--- src/rtl/ahb_apb_bridge_ctrl.sv ---
// AHB-to-APB bridge controller: one AHB slave port fanned out to three APB slaves.
// Optional APB_PREADY_EN: honour PREADY wait states in ACCESS (default: one-cycle ACCESS).
module ahb_apb_bridge_ctrl (
    input  logic        HCLK,
    input  logic        HRESETn,
    input  logic [1:0]  HTRANS,
    input  logic [31:0] HADDR,
    input  logic        HWRITE,
    input  logic [31:0] HWDATA,
    input  logic        HREADYin,
    output logic        HREADY_OUT,
    output logic [1:0]  HRESP,
    output logic [31:0] HRDATA,
    output logic [2:0]  PSEL,
    output logic        PENABLE,
    output logic        PWRITE,
    output logic [31:0] PADDR,
    output logic [31:0] PWDATA,
    input  logic [31:0] PRDATA,
    input  logic        PREADY
);

    typedef enum logic [1:0] {
        ST_IDLE,
        ST_WWAIT,
        ST_SETUP,
        ST_ACCESS
    } state_t;

    localparam logic [1:0] HTRANS_NONSEQ = 2'b10;
    localparam logic [1:0] HTRANS_SEQ    = 2'b11;

    state_t     state, state_nxt;
    logic [2:0] sel_q, sel_nxt, sel_dec;
    logic       in_range;
    logic       accept;
    logic       complete;

`ifdef APB_PREADY_EN
    assign complete = PREADY;
`else
    logic unused_pready;
    assign unused_pready = PREADY;
    assign complete      = 1'b1;
`endif

    // Three 64 MB windows starting at 0x8000_0000; the fourth quarter is unmapped.
    assign in_range = (HADDR[31:28] == 4'h8) && (HADDR[27:26] != 2'b11);

    always_comb begin
        sel_dec = 3'b000;
        case (HADDR[27:26])
            2'b00:   sel_dec = 3'b001;
            2'b01:   sel_dec = 3'b010;
            2'b10:   sel_dec = 3'b100;
            default: sel_dec = 3'b000;
        endcase
    end

    assign HREADY_OUT = (state == ST_IDLE) || ((state == ST_ACCESS) && complete);
    assign HRESP      = 2'b00;
    assign HRDATA     = PRDATA;

    // An address phase is only taken while this bridge is not stalling the bus.
    assign accept = HREADY_OUT && HREADYin && in_range &&
                    ((HTRANS == HTRANS_NONSEQ) || (HTRANS == HTRANS_SEQ));

    // NOTE: every signal written here gets a default first, so no path leaves one unassigned (no latch).
    always_comb begin
        state_nxt = state;
        sel_nxt   = sel_q;
        unique case (state)
            ST_IDLE, ST_ACCESS: begin
                if (HREADY_OUT) begin
                    if (accept) begin
                        state_nxt = HWRITE ? ST_WWAIT : ST_SETUP;
                        sel_nxt   = sel_dec;
                    end else begin
                        state_nxt = ST_IDLE;
                    end
                end
            end
            ST_WWAIT: state_nxt = ST_SETUP;
            ST_SETUP: state_nxt = ST_ACCESS;
            default:  state_nxt = ST_IDLE;
        endcase
    end

    // NOTE: state and registered outputs use non-blocking assignments so every flop samples pre-edge values.
    always_ff @(posedge HCLK or negedge HRESETn) begin
        if (!HRESETn) begin
            state   <= ST_IDLE;
            sel_q   <= 3'b000;
            PSEL    <= 3'b000;
            PENABLE <= 1'b0;
            PWRITE  <= 1'b0;
            PADDR   <= 32'h0;
            PWDATA  <= 32'h0;
        end else begin
            state   <= state_nxt;
            sel_q   <= sel_nxt;
            PSEL    <= ((state_nxt == ST_SETUP) || (state_nxt == ST_ACCESS)) ? sel_nxt : 3'b000;
            PENABLE <= (state_nxt == ST_ACCESS);
            if (accept) begin
                PADDR  <= HADDR;
                PWRITE <= HWRITE;
            end
            if (state == ST_WWAIT) begin
                PWDATA <= HWDATA;
            end
        end
    end

endmodule
--- config.mk ---
export PLATFORM = ihp-sg13g2
export DESIGN_NAME = ahb_apb_bridge_ctrl
export DESIGN_NICKNAME = d
export VERILOG_FILES = /design/src/rtl/ahb_apb_bridge_ctrl.sv
export SDC_FILE = /design/constraint.sdc
export NUM_CORES = 1
export LEC_CHECK = 0
export ABC_AREA = 1
export BUFFER_PORTS_ARGS = -buffer_cell sg13g2_buf_2
export CAP_MARGIN = 25
export CORE_MARGIN = 20
export CORE_UTILIZATION = 48
export CTS_BUF_LIST = sg13g2_buf_4 sg13g2_buf_8 sg13g2_buf_16
export CTS_CLUSTER_SIZE = 4
export DETAILED_ROUTE_END_ITERATION = 10
export PLACE_DENSITY = 0.87
export RECOVER_POWER = 100
export SLEW_MARGIN = 0
export SYNTH_ARGS = -nofsm -noshare
export SYNTH_HDL_FRONTEND = slang
export SYNTH_SLANG_ARGS = --single-unit
--- constraint.sdc ---
create_clock -name HCLK -period 2.4 [get_ports HCLK]
set_input_delay 0.12 -clock HCLK [delete_from_list [all_inputs] [get_ports HCLK]]
set_output_delay 0.12 -clock HCLK [all_outputs]
set_load 0.01 [all_outputs]
==> summary.md <==
The critical path in this run is classified as flip-flop to flip-flop. The predominant post-synthesis flop cell is sg13g2_dfrbpq_1. For the overall via count from detail_route, the log shows 2,689.

The pin count of the biggest net entering global routing is 17. The final weighted congestion of routability-driven global placement was 0.5899; the die span in y was 147.8 um. The design draws 0.005041 W. The maximum count of clock buffers along a single path was 2; the number of global-route vias before repair was 2,645.

The routed design uses 6205 um of Metal3 wire. Across the run, the number of max-cap violations was 0. Data on the critical path is required at its endpoint by 2.72 ns.

For the max-slew violation count, the log shows 0. The worst-case clock skew is 0.005742 ns. Measured against its own limit, the worst slew margin works out to 87.03%. The number of synthesized register bits is 74, and the number of I/O pins is 207.

The run gives 4 as the count of TritonRoute iterations in the first routing pass. The floorplan step defined a die boundary enclosing 0.02183 mm^2. The total track usage was 9.324%; the power density over the cells was 610.4 mW/mm^2. At the worst endpoint, the arrival time is 1.77 ns. For this run, design rule violations remaining after detail routing come to 0. The flow inserted 0 tap cells. The run gives 9458 um as the detailed placer's ending HPWL. Clock tree synthesis selected as its root buffer the cell sg13g2_buf_4. Worst-margin pin slew: 0.3251 ns. Setup repair after global routing left no endpoint under its margin.

The tools report the detailed-routing wirelength on Metal2 as 8184 um. The clock drives 74 sinks. The worst setup path is launched from a flip-flop. The largest incremental delay on the critical path was 0.30 ns; the DRC marker count from the first detailed-route iteration was 168. The total setup violations reported at the end of the flow came out at 0. The average detailed-routed wire length per instance works out to 30.70 um.

TritonCTS built the clock tree. The tools report the final global-route overflow total as 0. Area of the core region: 0.01097 mm^2.

The logs give 4 for the H-tree depth and 75.26% for the final design utilization. The flow ran to the end, but the final reports show violations. The number of max-fanout violations in the final report was 1; the clock buffer count from CTS was 17. The number of hold-slack violations in the final timing report was 0; the routed wire length was 14,950 um.

In this run the core area contains 27 standard-cell rows. The clock input transition at the sequential cells of the worst setup and hold paths works out to 0.03 ns. The tools report the area occupied by multi-input gates as 0.001308 mm^2. The checks that failed: max-fanout violations. Once the clock tree was built, the resizer swapped 0 gates to a different size. Number of instances in the synthesized netlist: 285. The library cell used most frequently in the layout, excluding fill and tap cells, is sg13g2_buf_1. The worst setup margin came out at 0.9474 ns. In the routed layout, each cell is associated on average with a via count of 5.522.

The slowest stage of the critical path belongs to the cell sg13g2_nand3_1. The tightest min-delay check is of the input pin to flip-flop type. Counting the fill cells in the layout gives 422. For the count of nets left with antenna violations after detail routing, the log shows 0. Endpoint type of the worst setup path: a flip-flop. In the final layout, flip-flops and latches occupy 0.003625 mm^2. The most numerous cell type found on the critical path is sg13g2_buf_1. Static timing analysis puts the maximum clock frequency at 688.4 MHz.

Synthesized area per cell: 19.56 um^2. Routed length on Metal4: 524 um. In this run the cell area of the synthesized design comes to 0.005574 mm^2.

For this design the static power due to leakage is 258.9 nW. The run gives 0 as the number of antenna diodes. The synthesized netlist contains 18 unique library cells.

In the finished design, the share of the clock period the worst path needs comes to 60.52%. Timing analysis after detailed placement gives a worst setup slack of 0.9545 ns. The worst hold-check slack is 0.01727 ns. The warning count from the yosys run was 1. In the layout the commonest cells are sg13g2_buf_1, sg13g2_dfrbpq_1, sg13g2_buf_2. The tools report the starting utilization of the core area as 50.79%. The layout-stage area growth over the synthesis result is 48.18%. The number of port buffers was 138. Summing the sequential cell areas from Yosys gives 65.04% of the chip area. The later pin in the worst-skew pair is clocked with a latency of 0.45 ns. In the final timing run, aggregate negative setup slack is 0 ns. VDD sags by at most 0.01606 V. Traced cell by cell, the critical path runs through xnor2_1 -> nand3_1 -> buf_1 -> buf_1 -> buf_1 -> o21ai_1. The tools report the internal reg-to-reg setup slack as 0.95 ns. The share of layout cells above drive strength 1 was 17.25%; the time the final worst path needs with I/O delays and setup was 1.453 ns.

At the end of the flow, the number of nets in the layout was 586. Along the worst path, the maximum fanout reaches 8. The floorplan step set the die width to 147.8 um. The logs give 0 for the initial antenna violation count and 21,560 um for the first-pass GRT wire length.
[where the power goes]
group | internal, W | switching, W
clock | 0.00102 | 0.000424
sequential | 0.00236 | 0.000176
combinational | 0.000513 | 0.000541
[Yosys cell counts (3+ instances only)]
library cell | n | area [um^2]
sg13g2_dfrbpq_1 | 74 | 3625
sg13g2_inv_1 | 45 | 244.9
sg13g2_buf_1 | 38 | 275.8
sg13g2_nand2_1 | 38 | 275.8
sg13g2_mux2_1 | 32 | 580.6
sg13g2_o21ai_1 | 27 | 244.9
sg13g2_nor2_1 | 7 | 50.80
sg13g2_nor2b_1 | 6 | 54.43
sg13g2_buf_2 | 3 | 27.22
sg13g2_buf_8 | 3 | 70.76
sg13g2_nand2b_1 | 3 | 27.22
sg13g2_nand4_1 | 3 | 32.66
[area by class of cell]
type                    count  area share [%]
repair buffers            223           27.77
inverters                  45           2.966
clock inverters             6          0.3954
multi-input cells         120           15.84
flip-flops and latches     74           43.89
tie cells                   2          0.1757
clock buffers              17           8.963
[repair_timing]
| item | 4_1_cts | 5_1_grt |
|---|---|---|
| hold buffers | 61 | 0 |
| setup endpoints to repair | 0 | 0 |
| endpoints found under the hold margin | 65 | 0 |
| setup buffers | 0 | 0 |
[critical path: cells and delay by family (launching register included)]
kind	cells	cell delay (ns)
xor gates and xnor gates	1	0.24
DFF	1	0.20
AOI/OAI and AO/OA	1	0.11
and+or+nand+nor	1	0.30
buffers and inverters	3	0.47
[through the flow]
step | cells | instance area (um^2)
after floorplan | 286 | 5581
after global placement | 403 | 6619
after detailed placement | 403 | 6619
after CTS | 487 | 8388
after global routing | 487 | 8259
final | 487 | 8259
[registers in the layout, summed over array words and instances, names as in the netlist]
register and cells:
PADDR 32, PWDATA 32, PSEL 3, sel_q 3, state 2, PENABLE 1
PWRITE 1
[kinds of logic after synthesis]
family,synth area share (%)
xor+xnor,0.2604
flops,65.04
other cells,0.1302
simple gates,8.236
compound gates,4.557
mux,10.42
buf+inv,11.36
[per-layer routing]
| metal | GRT usage, % | share of wire (%) | up-vias |
|---|---|---|---|
| Metal1 | - | - | 1312 |
| Metal2 | 25.27 | 55 | 1265 |
| Metal3 | 13.16 | 42 | 108 |
| Metal4 | 0.4703 | 3.5 | 4 |
| Metal5 | 0 | 0.24 | - |
[worst paths after layout]
check                              to  startpoint  cells after the start
setup / recovery            PADDR[22]    state[1]                      6
hold / removal                 PWRITE   HTRANS[1]                      6
setup reg to reg            PADDR[22]    state[1]                      6
hold reg to reg             PADDR[29]   PADDR[29]                      1
max in group asynchronous  PWDATA[15]     HRESETn                      4
min in group asynchronous  PWDATA[29]     HRESETn                      2
(Power assumes the default switching activity.)
